**src/rtl/vram_pkg.sv**
```systemverilog
// vram_pkg: shared widths, typedefs and fetch FSM states for the tile-line serializer.
package vram_pkg;
  localparam int TILE_ADDR_W = 12;
  localparam int LINE_W = 256;
  localparam int PIXEL_W = 8;
  localparam int PIXELS = LINE_W / PIXEL_W;
  localparam int IDX_W = $clog2(PIXELS);
  typedef logic [PIXEL_W-1:0] pixel_t;
  typedef logic [LINE_W-1:0] tile_line_t;
  typedef logic [TILE_ADDR_W-1:0] tile_addr_t;
  typedef logic [IDX_W-1:0] pix_idx_t;
  typedef enum logic [1:0] {IDLE, WAIT, CAPTURE} fetch_state_e;
endpackage

```
**src/rtl/vram_tile_line_serializer_if.sv**
```systemverilog
// vram_tile_line_serializer_if: request, tile-memory and pixel-stream signals.
// req_flip_h exists only when TILE_SERIALIZER_FLIP_EN is defined.
interface vram_tile_line_serializer_if;
  import vram_pkg::*;
  logic req_valid;
  logic req_ready;
  tile_addr_t req_line_addr;
`ifdef TILE_SERIALIZER_FLIP_EN
  logic req_flip_h;
`endif
  tile_addr_t mem_read_addr;
  tile_line_t mem_read_data;
  logic pix_en;
  logic pix_valid;
  pixel_t pix_data;
  logic pix_last;
  logic underrun;
  modport master(
`ifdef TILE_SERIALIZER_FLIP_EN
    output req_flip_h,
`endif
    output req_valid, req_line_addr, mem_read_data, pix_en,
    input req_ready, mem_read_addr, pix_valid, pix_data, pix_last, underrun);
  modport slave(
`ifdef TILE_SERIALIZER_FLIP_EN
    input req_flip_h,
`endif
    input req_valid, req_line_addr, mem_read_data, pix_en,
    output req_ready, mem_read_addr, pix_valid, pix_data, pix_last, underrun);
endinterface

```
**src/rtl/vram_line_buffer.sv**
```systemverilog
// vram_line_buffer: one tile line with its full flag and latched flip bit.
module vram_line_buffer
  import vram_pkg::*;
(
  input logic clk,
  input logic reset,
  input logic i_load,
  input tile_line_t i_data,
  input logic i_flip,
  input logic i_clear,
  output logic o_full,
  output tile_line_t o_data,
  output logic o_flip
);
  logic r_full, r_flip;
  tile_line_t r_data;
  always_ff @(posedge clk or posedge reset)
    if (reset) begin
      r_full <= 1'b0;
      r_data <= '0;
      r_flip <= 1'b0;
    end else if (i_load) begin
      r_full <= 1'b1;
      r_data <= i_data;
      r_flip <= i_flip;
    end else if (i_clear) r_full <= 1'b0;
  assign o_full = r_full;
  assign o_data = r_data;
  assign o_flip = r_flip;
endmodule

```
**src/rtl/vram_tile_line_serializer.sv**
```systemverilog
// vram_tile_line_serializer: fetches tile lines into a ping-pong buffer pair and streams them as pixels.
// Optional horizontal flip enabled by defining TILE_SERIALIZER_FLIP_EN.
module vram_tile_line_serializer
  import vram_pkg::*;
#(
  parameter int READ_LATENCY = 1
) (
  input logic clk,
  input logic reset,
  vram_tile_line_serializer_if.slave bus
);
  localparam int CNT_W = $clog2(READ_LATENCY + 1);
  fetch_state_e r_state, w_next;
  tile_addr_t r_addr;
  logic [CNT_W-1:0] r_cnt;
  logic r_flip, r_rsel;
  pix_idx_t r_idx, w_pix;
  logic w_req_flip, w_ready, w_accept, w_capture, w_wsel, w_valid, w_consume, w_done;
  logic [1:0] w_full, w_bflip, w_load, w_clear;
  tile_line_t w_bdata [2];
`ifdef TILE_SERIALIZER_FLIP_EN
  assign w_req_flip = bus.req_flip_h;
`else
  assign w_req_flip = 1'b0;
`endif
  always_ff @(posedge clk or posedge reset)
    if (reset) r_state <= IDLE;
    else r_state <= w_next;
  always_comb begin
    w_next = r_state == IDLE ? (w_accept ? WAIT : IDLE)
           : r_state == WAIT ? (r_cnt == CNT_W'(1) ? CAPTURE : WAIT) : IDLE;
  end
  always_comb begin
    w_ready = r_state == IDLE && !(&w_full) && !reset;
    w_capture = r_state == CAPTURE;
  end
  assign w_accept = bus.req_valid && w_ready;
  always_ff @(posedge clk or posedge reset)
    if (reset) begin
      r_addr <= '0;
      r_cnt <= '0;
      r_flip <= 1'b0;
    end else if (w_accept) begin
      r_addr <= bus.req_line_addr;
      r_cnt <= CNT_W'(READ_LATENCY);
      r_flip <= w_req_flip;
    end else if (r_state == WAIT) r_cnt <= r_cnt - CNT_W'(1);
  // Fill the displayed buffer when it is empty so a line from idle is shown first.
  assign w_wsel = w_full[r_rsel] ? ~r_rsel : r_rsel;
  assign w_load = {w_capture & w_wsel, w_capture & ~w_wsel};
  assign w_clear = {w_done & r_rsel, w_done & ~r_rsel};
  for (genvar b = 0; b < 2; b++) begin : g_buf
    vram_line_buffer u_buf (
      .clk(clk),
      .reset(reset),
      .i_load(w_load[b]),
      .i_data(bus.mem_read_data),
      .i_flip(r_flip),
      .i_clear(w_clear[b]),
      .o_full(w_full[b]),
      .o_data(w_bdata[b]),
      .o_flip(w_bflip[b])
    );
  end
  assign w_valid = w_full[r_rsel];
  assign w_consume = bus.pix_en && w_valid;
  assign w_done = w_consume && &r_idx;
  assign w_pix = w_bflip[r_rsel] ? ~r_idx : r_idx;
  always_ff @(posedge clk or posedge reset)
    if (reset) begin
      r_idx <= '0;
      r_rsel <= 1'b0;
    end else if (w_consume) begin
      r_idx <= r_idx + 1'b1;
      if (w_done) r_rsel <= ~r_rsel;
    end
  assign bus.req_ready = w_ready;
  assign bus.mem_read_addr = r_addr;
  assign bus.pix_valid = w_valid;
  assign bus.pix_data = w_bdata[r_rsel][w_pix*PIXEL_W +: PIXEL_W];
  assign bus.pix_last = w_valid && &r_idx;
  assign bus.underrun = bus.pix_en && !w_valid && !reset;
endmodule

```
**src/flat_wrapper.sv**
```systemverilog
// flat-port wrapper written by rule: the top's interface ports become plain ports
module vram_tile_line_serializer_flat import vram_pkg::*;
#(
  parameter int READ_LATENCY = 1
)
  (clk, reset, bus_req_valid, bus_req_line_addr, bus_mem_read_data, bus_pix_en, bus_req_ready, bus_mem_read_addr, bus_pix_valid, bus_pix_data, bus_pix_last, bus_underrun);
  vram_tile_line_serializer_if bus_i ();
  input logic clk;
  input logic reset;
  input wire logic [$bits(bus_i.req_valid)-1:0] bus_req_valid;
  input wire logic [$bits(bus_i.req_line_addr)-1:0] bus_req_line_addr;
  input wire logic [$bits(bus_i.mem_read_data)-1:0] bus_mem_read_data;
  input wire logic [$bits(bus_i.pix_en)-1:0] bus_pix_en;
  output wire logic [$bits(bus_i.req_ready)-1:0] bus_req_ready;
  output wire logic [$bits(bus_i.mem_read_addr)-1:0] bus_mem_read_addr;
  output wire logic [$bits(bus_i.pix_valid)-1:0] bus_pix_valid;
  output wire logic [$bits(bus_i.pix_data)-1:0] bus_pix_data;
  output wire logic [$bits(bus_i.pix_last)-1:0] bus_pix_last;
  output wire logic [$bits(bus_i.underrun)-1:0] bus_underrun;
  assign bus_i.req_valid = bus_req_valid;
  assign bus_i.req_line_addr = bus_req_line_addr;
  assign bus_i.mem_read_data = bus_mem_read_data;
  assign bus_i.pix_en = bus_pix_en;
  assign bus_req_ready = bus_i.req_ready;
  assign bus_mem_read_addr = bus_i.mem_read_addr;
  assign bus_pix_valid = bus_i.pix_valid;
  assign bus_pix_data = bus_i.pix_data;
  assign bus_pix_last = bus_i.pix_last;
  assign bus_underrun = bus_i.underrun;
  vram_tile_line_serializer #(.READ_LATENCY(READ_LATENCY)) u_core (.clk(clk), .reset(reset), .bus(bus_i));
endmodule
```
**config.mk**
```make
export PLATFORM = ihp-sg13g2
export DESIGN_NAME = vram_tile_line_serializer_flat
export DESIGN_NICKNAME = d
export VERILOG_FILES = /design/src/rtl/vram_pkg.sv /design/src/rtl/vram_tile_line_serializer_if.sv /design/src/rtl/vram_line_buffer.sv /design/src/rtl/vram_tile_line_serializer.sv /design/src/flat_wrapper.sv
export SDC_FILE = /design/constraint.sdc
export NUM_CORES = 1
export LEC_CHECK = 0
export ABC_AREA = 1
export BUFFER_PORTS_ARGS = -buffer_cell sg13g2_buf_4
export CAP_MARGIN = 5
export CELL_PAD_IN_SITES_DETAIL_PLACEMENT = 1
export CELL_PAD_IN_SITES_GLOBAL_PLACEMENT = 1
export CORE_UTILIZATION = 50
export CTS_CLUSTER_DIAMETER = 200
export DETAILED_ROUTE_END_ITERATION = 8
export HOLD_SLACK_MARGIN = 0.12
export PLACE_DENSITY_LB_ADDON = 0.05
export REMOVE_ABC_BUFFERS = 1
export SKIP_LAST_GASP = 1
export SLEW_MARGIN = 40
export SYNTH_ARGS = -nofsm -noshare
export SYNTH_HDL_FRONTEND = slang
export SYNTH_SLANG_ARGS = --single-unit
```
**constraint.sdc**
```tcl
create_clock -name clk -period 15.8 [get_ports clk]
set_input_delay 1.58 -clock clk [delete_from_list [all_inputs] [get_ports clk]]
set_output_delay 1.58 -clock clk [all_outputs]
set_load 0.1 [all_outputs]
```
==> impl_metrics.tcl, run 1 <==
set metrics [dict create \
    end_kind "output pin" \
    maxCapViolations 0 \
    antenna_cells 0 \
    ir_worst_vdd_mv 4.993 \
    max_stage_delay_ps 260 \
    clk_pin_slew_ps 20 \
    setup_viol 0 \
    worst_pin_slew_ps 415.2 \
    seq_area_frac_synth_pct 53.80 \
    vias 23831 \
    first_pass_iters 6 \
    post-route-drc-count 0 \
    slew_violations 0 \
    cp_data_required_time_ps 14220 \
    cts_hold_buf 0 \
    fp.dieW_um 347.2 \
    yosys.cell_types.count 23 \
    grt_max_degree 17 \
    rows 82 \
    grt_pass1_vias 25404 \
    multi_input_area_um2 18300 \
    ctsResizeCount 0 \
    grt_pass1_wl_um 183800 \
    cts_tree "done" \
    tns_ps 0 \
    hold_start "u_core.g_buf[0].u_buf.o_data[2]$_DFFE_PP0P_" \
    cts-root-buf "buf_16" \
    nets 4233 \
    grt_usage_pct 12.82 \
    worstSkewPairLatency_ps 340 \
    cts_sinks 535 \
    die_area_um2 120500 \
    taps 0 \
    fill_cells 6423 \
    drv_fanout 1 \
    wirelength_um 119600 \
    syn_inst 3408 \
    timing.rr.start "u_core.r_rsel$_DFFE_PP0P_" \
    total_power_mw 6.291 \
    wl_per_cell_um 30.09 \
    p_per_area_nw_per_um2 107.8 \
    cp.arrival_ps 2670 \
    port_buffers 295 \
    highest_layer "Metal5" \
    violations "fanout limit" \
    clock_skew_ps 6.907 \
    regArea_um2 26210 \
    place_congestion 0.5237 \
    cts_setup_buffers 0 \
    cts_buffer_depth 3 \
    drive_above_1_share_pct 10.04 \
    dr.first_iter.drc_count 1151 \
    pin_count 296 \
    dr_wl_metal4_um 2460 \
    antenna_found_initial 0 \
    routedLengthmetal2_um 62830 \
    leakagePower_nw 2394 \
    rsz0062_at_grt "no" \
    grt_overflow 0 \
    dp_hpwl_um 92450 \
    area_delta_synth_final_pct 19.84 \
    status "finished, violations left" \
    fin_crit_ps 4249 \
    cp_max_fo 8 \
    crit_type "register to output pin" \
    path_cells "inv_1, buf_1, buf_1, buf_1, buf_1, buf_1, nor2_1, nor3_1, nor2_1, nand2_1, nand3_1, nand2_1, nand2_1, nand2_1, buf_4" \
    numCtsBuffers 84 \
    htree_levels 4 \
    initial_core_util_pct 50.45 \
    crit_path_start_kind "register" \
    die_y_um 347.2 \
    avgSynthCellArea_um2 14.30 \
    netlist_area_um2 48720 \
    vias_per_cell 5.998 \
    r2r_slack_ps 12720 \
    synth_seq_cells 535 \
    crit_top_cell "buf_1" \
    relSlewSlack_pct 83.44 \
    min_path_type "register to register" \
    ys_warn_count 1 \
    metal3_length_um 54220 \
    core_area_um2 96560 \
    slowest_stage "dfrbpq_1" \
    period_share_pct 26.89 \
    crit_start "u_core.r_rsel$_DFFE_PP0P_" \
    ant_nets 0 \
    hold_viol 0 \
    fmax_mhz 235.4 \
]
[through the flow]
stage | util [%] | area, um^2 | worst slack (ps) | instances | hold WS (ps)
after floorplan | - | 46820 | 3310 | 3184 | 256.5
after global placement | 55.90 | 53980 | 11680 | 3875 | 269.8
after detailed placement | 55.90 | 53980 | 11540 | 3875 | 279.5
after CTS | 60.46 | 58380 | 11440 | 3973 | 286.6
after global routing | 60.46 | 58380 | 11180 | 3973 | 300.5
final | 60.46 | 58380 | 11550 | 3973 | 286.5
[synth_stat cells]
| cell type | count | share of area (%) |
|---|---|---|
| dfrbpq_1 | 535 | 54 |
| a21oi_1 | 67 | 1.2 |
| nor2_1 | 150 | 2.2 |
| buf_1 | 118 | 1.8 |
| nor3_2 | 1 | 0.034 |
| nor2_2 | 1 | 0.022 |
| nor3_1 | 34 | 0.63 |
| and3_1 | 1 | 0.026 |
| buf_4 | 5 | 0.15 |
| xnor2_1 | 4 | 0.12 |
| buf_8 | 1 | 0.048 |
| inv_1 | 423 | 4.7 |
| o21ai_1 | 527 | 9.8 |
| nor2b_1 | 8 | 0.15 |
| nand2_1 | 1035 | 15 |
| nand3b_1 | 30 | 0.78 |
| buf_16 | 1 | 0.093 |
| buf_2 | 99 | 1.8 |
| nand3_1 | 160 | 3.0 |
| inv_2 | 1 | 0.015 |
| mux2_1 | 13 | 0.48 |
| nand2_2 | 4 | 0.089 |
| nand2b_1 | 190 | 3.5 |
[cell type report]
type | instances | area share (%)
flip-flops and latches | 535 | 44.89
multi-input cells | 2225 | 31.35
repair buffers | 691 | 12.26
clock buffers | 97 | 7.536
inverters | 424 | 3.956
clock inverters | 1 | 0.009323
[worst max-delay path: cells and delay by family (launching register included)]
kind                   cells  cell delay [ps]
and+or+nand+nor            8              650
buffers and inverters      7             1410
DFF                        1              260
[metal layers]
layer | track usage [%] | up-vias
Metal5 | 0 | -
Metal2 | 31.52 | 11287
Metal1 | - | 12174
Metal3 | 20.70 | 366
Metal4 | 0.05941 | 4
[logic make-up (layout without fill, tap and decap cells)]
family | count (synthesis) | in the layout | share of synthesized area [%]
muxes | 13 | 13 | 0.4842
buffers and inverters | 648 | 1213 | 8.633
DFF | 535 | 535 | 53.80
AOI/OAI and AO/OA | 594 | 594 | 11.06
xor gates and xnor gates | 4 | 4 | 0.1192
and+or+nand+nor | 1614 | 1614 | 25.91
[placed cells by master, fill, tap and decap left out, drive strengths merged]
| master | instances |
|---|---|
| and3 | 1 |
| inv | 425 |
| nor2 | 151 |
| buf | 788 |
| dfrbpq | 535 |
| nor2b | 8 |
| mux2 | 13 |
| nand2 | 1039 |
| o21ai | 527 |
| xnor2 | 4 |
| nand3 | 160 |
| nor3 | 35 |
| nand2b | 190 |
| a21oi | 67 |
| nand3b | 30 |
[flip-flops by register name, indices dropped and copies added (netlist names)]
signal	flops
u_core.g_buf.u_buf.o_data	512
u_core.bus.mem_read_addr	12
u_core.r_idx	5
u_core.g_buf.u_buf.o_full	2
u_core.r_state	2
u_core.r_cnt	1
u_core.r_rsel	1
[worst paths after layout]
check	endpoint	depth (start not counted)
max	bus_pix_data[6]	15
min	u_core.g_buf[0].u_buf.o_data[2]$_DFFE_PP0P_	2
max reg2reg	u_core.g_buf[1].u_buf.o_data[176]$_DFFE_PP0P_	15
min reg2reg	u_core.g_buf[0].u_buf.o_data[2]$_DFFE_PP0P_	2
max in group asynchronous	u_core.g_buf[1].u_buf.o_data[0]$_DFFE_PP0P_	12
min in group asynchronous	u_core.g_buf[0].u_buf.o_data[220]$_DFFE_PP0P_	3
[power breakdown]
group	switching [mW]	internal, mW
Sequential	0.249	2.78
Clock	0.428	0.890
Combinational	1.24	0.697
Total	1.92	4.37
(Power assumes the default switching activity.)
==> run 2, diff against run 1 <==
- CORE_UTILIZATION: 50 -> 46
- clock period: 15.8 -> 4.42 ns (I/O delays scaled with it)
==> run 2 against run 1 <==
The flow still finishes with violations (fanout limit). Final cell count barely moved. Clock-buffer cell count did not move. First-iteration DRC count fell by 13%. Global-route usage fell by 0.82 points. Die area rose by 7.8%. Hold slack got worse by 3.0 ps. Sequential power rose to 3.6 times the previous value. Flip-flop and latch count did not move. Highest routed layer is now Metal4.
==> impl_metrics.tcl, run 2 (synthesized netlist as in run 1, its figures left out) <==
set metrics [dict create \
    ant_nets 0 \
    layout_commonest_cell "nand2_1" \
    cp_data_required_time_ps 3980 \
    fmax_mhz 334.6 \
    min_path_type "register to register" \
    antenna_cells 0 \
    initial_core_util_pct 46.66 \
    fin_util_pct 55.94 \
    antenna_found_initial 0 \
    grt_pass1_wl_um 185000 \
    place_ws_ps 1661 \
    ctsResizeCount 0 \
    metal3_length_um 60150 \
    ir_worst_vdd_mv 6.203 \
    grt_overflow 0 \
    grt_pass1_vias 25693 \
    grt_usage_pct 12.00 \
    cp_max_fo 8 \
    clk_pin_slew_ps 30 \
    die_area_um2 129900 \
    port_buffers 295 \
    crit_path_start_kind "register" \
    cts-root-buf "buf_16" \
    dr.first_iter.drc_count 1004 \
    total_power_mw 22.49 \
    worst_pin_slew_ps 520.5 \
    grt_max_degree 17 \
    dp_hpwl_um 94210 \
    fp.dieW_um 360.4 \
    worst_slack_ps 1431 \
    die_y_um 360.4 \
    cts_buffer_depth 3 \
    wl_per_cell_um 30.34 \
    worstSkewPairLatency_ps 340 \
    end_kind "output pin" \
    largest_reg_flops 512 \
    clock_skew_ps 6.285 \
    highest_layer "Metal4" \
    rsz0062_at_grt "no" \
    relSlewSlack_pct 79.24 \
    htree_levels 4 \
    crit_type "register to output pin" \
    leakagePower_nw 2888 \
    fin_crit_ps 2989 \
    drv_fanout 1 \
    drive_above_1_share_pct 10.04 \
    dr_wl_metal4_um 1465 \
    area_delta_synth_final_pct 19.88 \
    cts_sinks 535 \
    taps 0 \
    routedLengthmetal2_um 59020 \
    post-route-drc-count 0 \
    nets 4236 \
    cp.arrival_ps 2550 \
    pin_count 296 \
    wirelength_um 120600 \
    hold_viol 0 \
    cts_hold_buf 0 \
    p_per_area_nw_per_um2 385.0 \
    cts_tree "done" \
    status "finished, violations left" \
    numCtsBuffers 84 \
    place_congestion 0.5401 \
    maxCapViolations 0 \
    slew_violations 0 \
    cts_setup_buffers 0 \
    vias_per_cell 5.915 \
    hold_ws_ps 283.6 \
    violations "fanout limit" \
    setup_viol 0 \
    vias 23519 \
    stdcell_area_um2 58410 \
    dpl_cell_area_um2 54000 \
    layout_common_cells "nand2_1 (1,035), dfrbpq_1 (535), o21ai_1 (527), inv_1 (424), buf_1 (399)" \
    first_pass_iters 4 \
    rows 85 \
    period_share_pct 67.62 \
    core_area_um2 104400 \
]
[run 2: cell count changes in the layout (fill, tap and decap cells not counted)]
cell | before | now
buf_1 | 396 | 399
[run 2: final timing paths]
| kind | from | to | slack (ps) | cells past startpoint |
|---|---|---|---|---|
| setup / recovery | u_core.r_idx[1]$_DFFE_PP0P_ | bus_pix_data[6] | 1430 | 13 |
| hold / removal | u_core.r_state[1]$_DFF_PP0_ | u_core.r_state[1]$_DFF_PP0_ | 280 | 1 |
| setup reg to reg | u_core.r_rsel$_DFFE_PP0P_ | u_core.g_buf[1].u_buf.o_data[48]$_DFFE_PP0P_ | 1940 | 11 |
| hold reg to reg | u_core.r_state[1]$_DFF_PP0_ | u_core.r_state[1]$_DFF_PP0_ | 280 | 1 |
| max in group asynchronous | reset | u_core.g_buf[0].u_buf.o_data[10]$_DFFE_PP0P_ | 2350 | 8 |
| min in group asynchronous | reset | u_core.r_state[0]$_DFF_PP0_ | 560 | 2 |
[run 2: worst max-delay path, cell delays in order, from the launching register on]
cell and delay (ps):
dfrbpq_1 210, inv_1 70, nor2_1 350, inv_2 260, buf_1 260, buf_1 260, nor3_1 130, nor2_1 60
nand2_1 50, nand3_1 170, nand2_1 80, nand2_1 60, nand2_1 70, buf_4 180
[run 2: cell type report]
type	instances	area, um^2
inverters	424	2310
multi-input cells	2225	18300
repair buffers	694	7178
fillers	7022	46000
clock buffers	97	4400
clock inverters	1	5.443
flip-flops and latches	535	26210
[run 2: layer usage]
layer | global-route usage (%) | vias to the layer above
Metal5 | 0 | -
Metal4 | 0.05817 | 0
Metal1 | - | 12175
Metal3 | 21.52 | 234
Metal2 | 26.79 | 11110
[run 2: report_power, final]
group,switching (mW),internal [mW]
Clock,1.55,3.18
Combinational,4.43,2.49
Sequential,0.892,9.94
Total,6.87,15.6
[run 2: per-stage QoR]
step	setup TNS, ps	instances
floorplan	-6147070	3184
global placement	0	3878
detailed placement	0	3878
CTS	0	3976
global route	0	3976
finish	0	3976
==> run 3, diff against run 2 <==
- CORE_UTILIZATION: 46 -> 42
- clock period: 4.42 -> 2.4 ns (I/O delays scaled with it)
==> run 3 against run 2 <==
The run still ends with fanout limit unresolved. Via count increased by 6.2%. Critical path depth unchanged. Non-clock buffer count increased by 307. Flip-flop and latch count unchanged. Clock power increased by 85%. Global-route usage decreased by 0.18 points. Clock skew increased by 0.78 ps. Register-to-register slack got worse by 1400 ps. Die area increased by 8.6%. Wire length increased by 7.8%. Sequential share of layout area decreased by 3.5 points. Critical endpoint is now bus_pix_data[7]. Largest power group unchanged. Highest routed layer is now Metal5.
==> impl_metrics.tcl, run 3 (synthesized netlist as in run 1, its figures left out) <==
set metrics [dict create \
    dr.first_iter.drc_count 1147 \
    slowest_stage "dfrbpq_2" \
    cts_tree "done" \
    worstSkewPairLatency_ps 330 \
    taps 0 \
    gr-max-usage-layer "Metal2" \
    timing.rr.start "u_core.r_rsel$_DFFE_PP0P_" \
    die_area_um2 141100 \
    vias 24983 \
    metal4_usage_pct 0.02970 \
    pin_count 296 \
    nets 4543 \
    drive_above_1_share_pct 11.72 \
    end_kind "output pin" \
    critPathBufInv 5 \
    fin_crit_ps 2181 \
    fill_cells 7647 \
    period_share_pct 90.86 \
    setup_viol 0 \
    status "finished, violations left" \
    core_area_um2 114500 \
    fin_util_pct 55.30 \
    reg2reg_to "u_core.g_buf[0].u_buf.o_data[171]$_DFFE_PP0P_" \
    layout_commonest_cell "nand2_1" \
    seqPwrFrac_pct 47.2 \
    max_stage_delay_ps 240 \
    cts-root-buf "buf_16" \
    leakagePower_nw 3271 \
    grt_max_degree 17 \
    numCtsBuffers 84 \
    p_switching_mw 12.93 \
    placedCellCount 3935 \
    cp_max_fo 8 \
    initial_core_util_pct 42.55 \
    crit_start "u_core.r_rsel$_DFFE_PP0P_" \
    wirelength_um 130100 \
    violations "fanout limit" \
    comb_power_share_pct 32.1 \
    hold_start "bus_mem_read_data[108]" \
    cp_data_required_time_ps 2160 \
    grt_overflow 0 \
    relSlewSlack_pct 86.23 \
    rows 89 \
    largest_reg_flops 512 \
    grt_usage_pct 11.82 \
    drv_fanout 1 \
    metal2_usage_pct 29.65 \
    min_path_type "input port to register" \
    fmax_mhz 458.6 \
    htree_levels 4 \
    layout_common_cells "nand2_1 (1,032), dfrbpq_1 (534), o21ai_1 (527), inv_1 (420), buf_1 (364)" \
    first_pass_iters 4 \
    grt_pass1_wl_um 197000 \
    crit_top_cell "nand2_1" \
    total_power_mw 42.31 \
    swShare_pct 30.56 \
    cp.arrival_ps 1940 \
    hold_ws_ps 157.5 \
    place_ws_ps 262.1 \
    whs_path_depth 3 \
    dp_hpwl_um 97690 \
    worst_pin_slew_ps 345.4 \
    grtUsagemetal3_pct 18.63 \
    ir_worst_vdd_mv 28.56 \
    clockPowerShare_pct 20.6 \
    path_cells "inv_2, buf_8, buf_2, buf_2, nor2_1, o21ai_1, nor2_1, nand2_1, nand2_1, nand2_1, nand2_1, nand2_1, buf_4" \
    r2r_slack_ps 540 \
    cts_sinks 535 \
    p_per_area_nw_per_um2 668.3 \
    grt_pass1_vias 26946 \
    area_delta_synth_final_pct 29.95 \
    post-route-drc-count 0 \
    rsz0062_at_grt "no" \
    place_congestion 0.5299 \
    critPathTopFamily "buffers and inverters" \
    port_buffers 295 \
    slew_violations 0 \
    crit_path_start_kind "register" \
    cts_buffer_depth 3 \
    wl_per_cell_um 30.37 \
    stdcell_count 4283 \
    r2r.worst_path.cells 10 \
    ant_nets 0 \
    clk_pin_slew_ps 30 \
    holdPathEnd "u_core.g_buf[1].u_buf.o_data[108]$_DFFE_PP0P_" \
    vias_per_cell 5.833 \
    die_y_um 375.6 \
    fp.dieW_um 375.6 \
    internal_power_mw 29.38 \
    antenna_found_initial 0 \
    worst_slack_ps 219.3 \
    hold_viol 0 \
    antenna_cells 0 \
    crit_type "register to output pin" \
    clock_skew_ps 7.065 \
    maxCapViolations 0 \
]
-- run 3: changes by cell type in the layout (fill, tap and decap cells not counted), sizes merged --
cell,before,now
dlygate4sd3,0,248
buf,791,850
-- run 3: per-stage QoR --
step | TNS [ps] | cell area, um^2
floorplan | -8217170 | 46820
global placement | 0 | 54680
detailed placement | 0 | 54680
CTS | -24.89 | 63130
global route | 0 | 63310
finish | 0 | 63310
-- run 3: power groups by stage --
stage	combinational [mW]	sequential (mW)	clock, mW
2_1_floorplan	9.56	20.7	0
3_5_place_dp	13.0	20.1	0
6_report	13.6	20.0	8.73
5_1_grt	15.2	20.3	9.11
4_1_cts	13.4	20.0	8.78
3_3_place_gp	12.7	20.0	0
-- run 3: worst register-to-register path, stage delays in order, from the launching register on --
cell      delay, ps
dfrbpq_2        240
buf_8           120
buf_1           150
nand2_1         100
o21ai_1          70
nand2_1         290
buf_2           200
buf_8           100
buf_1           160
buf_1           190
o21ai_1         110
-- run 3: final cells by class --
class / count / area (um^2) / share of cell area (%)
Multi-Input combinational cell: 2225 / 18320 / 28.93
Clock inverter: 1 / 5.443 / 0.008597
Clock buffer: 97 / 4400 / 6.950
Sequential cell: 535 / 26210 / 41.40
Timing Repair Buffer: 1001 / 12060 / 19.04
Inverter: 424 / 2321 / 3.665
-- run 3: worst max-delay path by stage --
stage                                             endpoint  slack (ps)  cells after the start
6_report                                   bus_pix_data[7]         220                     13
4_1_cts                                    bus_pix_data[4]         -10                     14
3_3_place_gp                               bus_pix_data[4]         300                     13
2_1_floorplan  u_core.g_buf[0].u_buf.o_data[0]$_DFFE_PP0P_       -8390                      4
3_5_place_dp                               bus_pix_data[7]         260                     13
5_1_grt                                    bus_pix_data[7]         0.4                     13
-- run 3: timing repair --
item | 4_1_cts | 5_1_grt
hold endpoints to repair | 468 | 5
setup endpoints to repair | 8 | 8
gates cloned | 0 | 0
hold buffers | 245 | 3
pin swaps | 0 | 1
resized for setup | 15 | 41
setup buffers | 0 | 2
-- run 3: routing by layer --
| metal | vias up | wire length, um |
|---|---|---|
| Metal1 | 12796 | - |
| Metal2 | 11906 | 71060 |
| Metal3 | 279 | 56950 |
| Metal4 | 2 | 2039 |
| Metal5 | - | 17 |
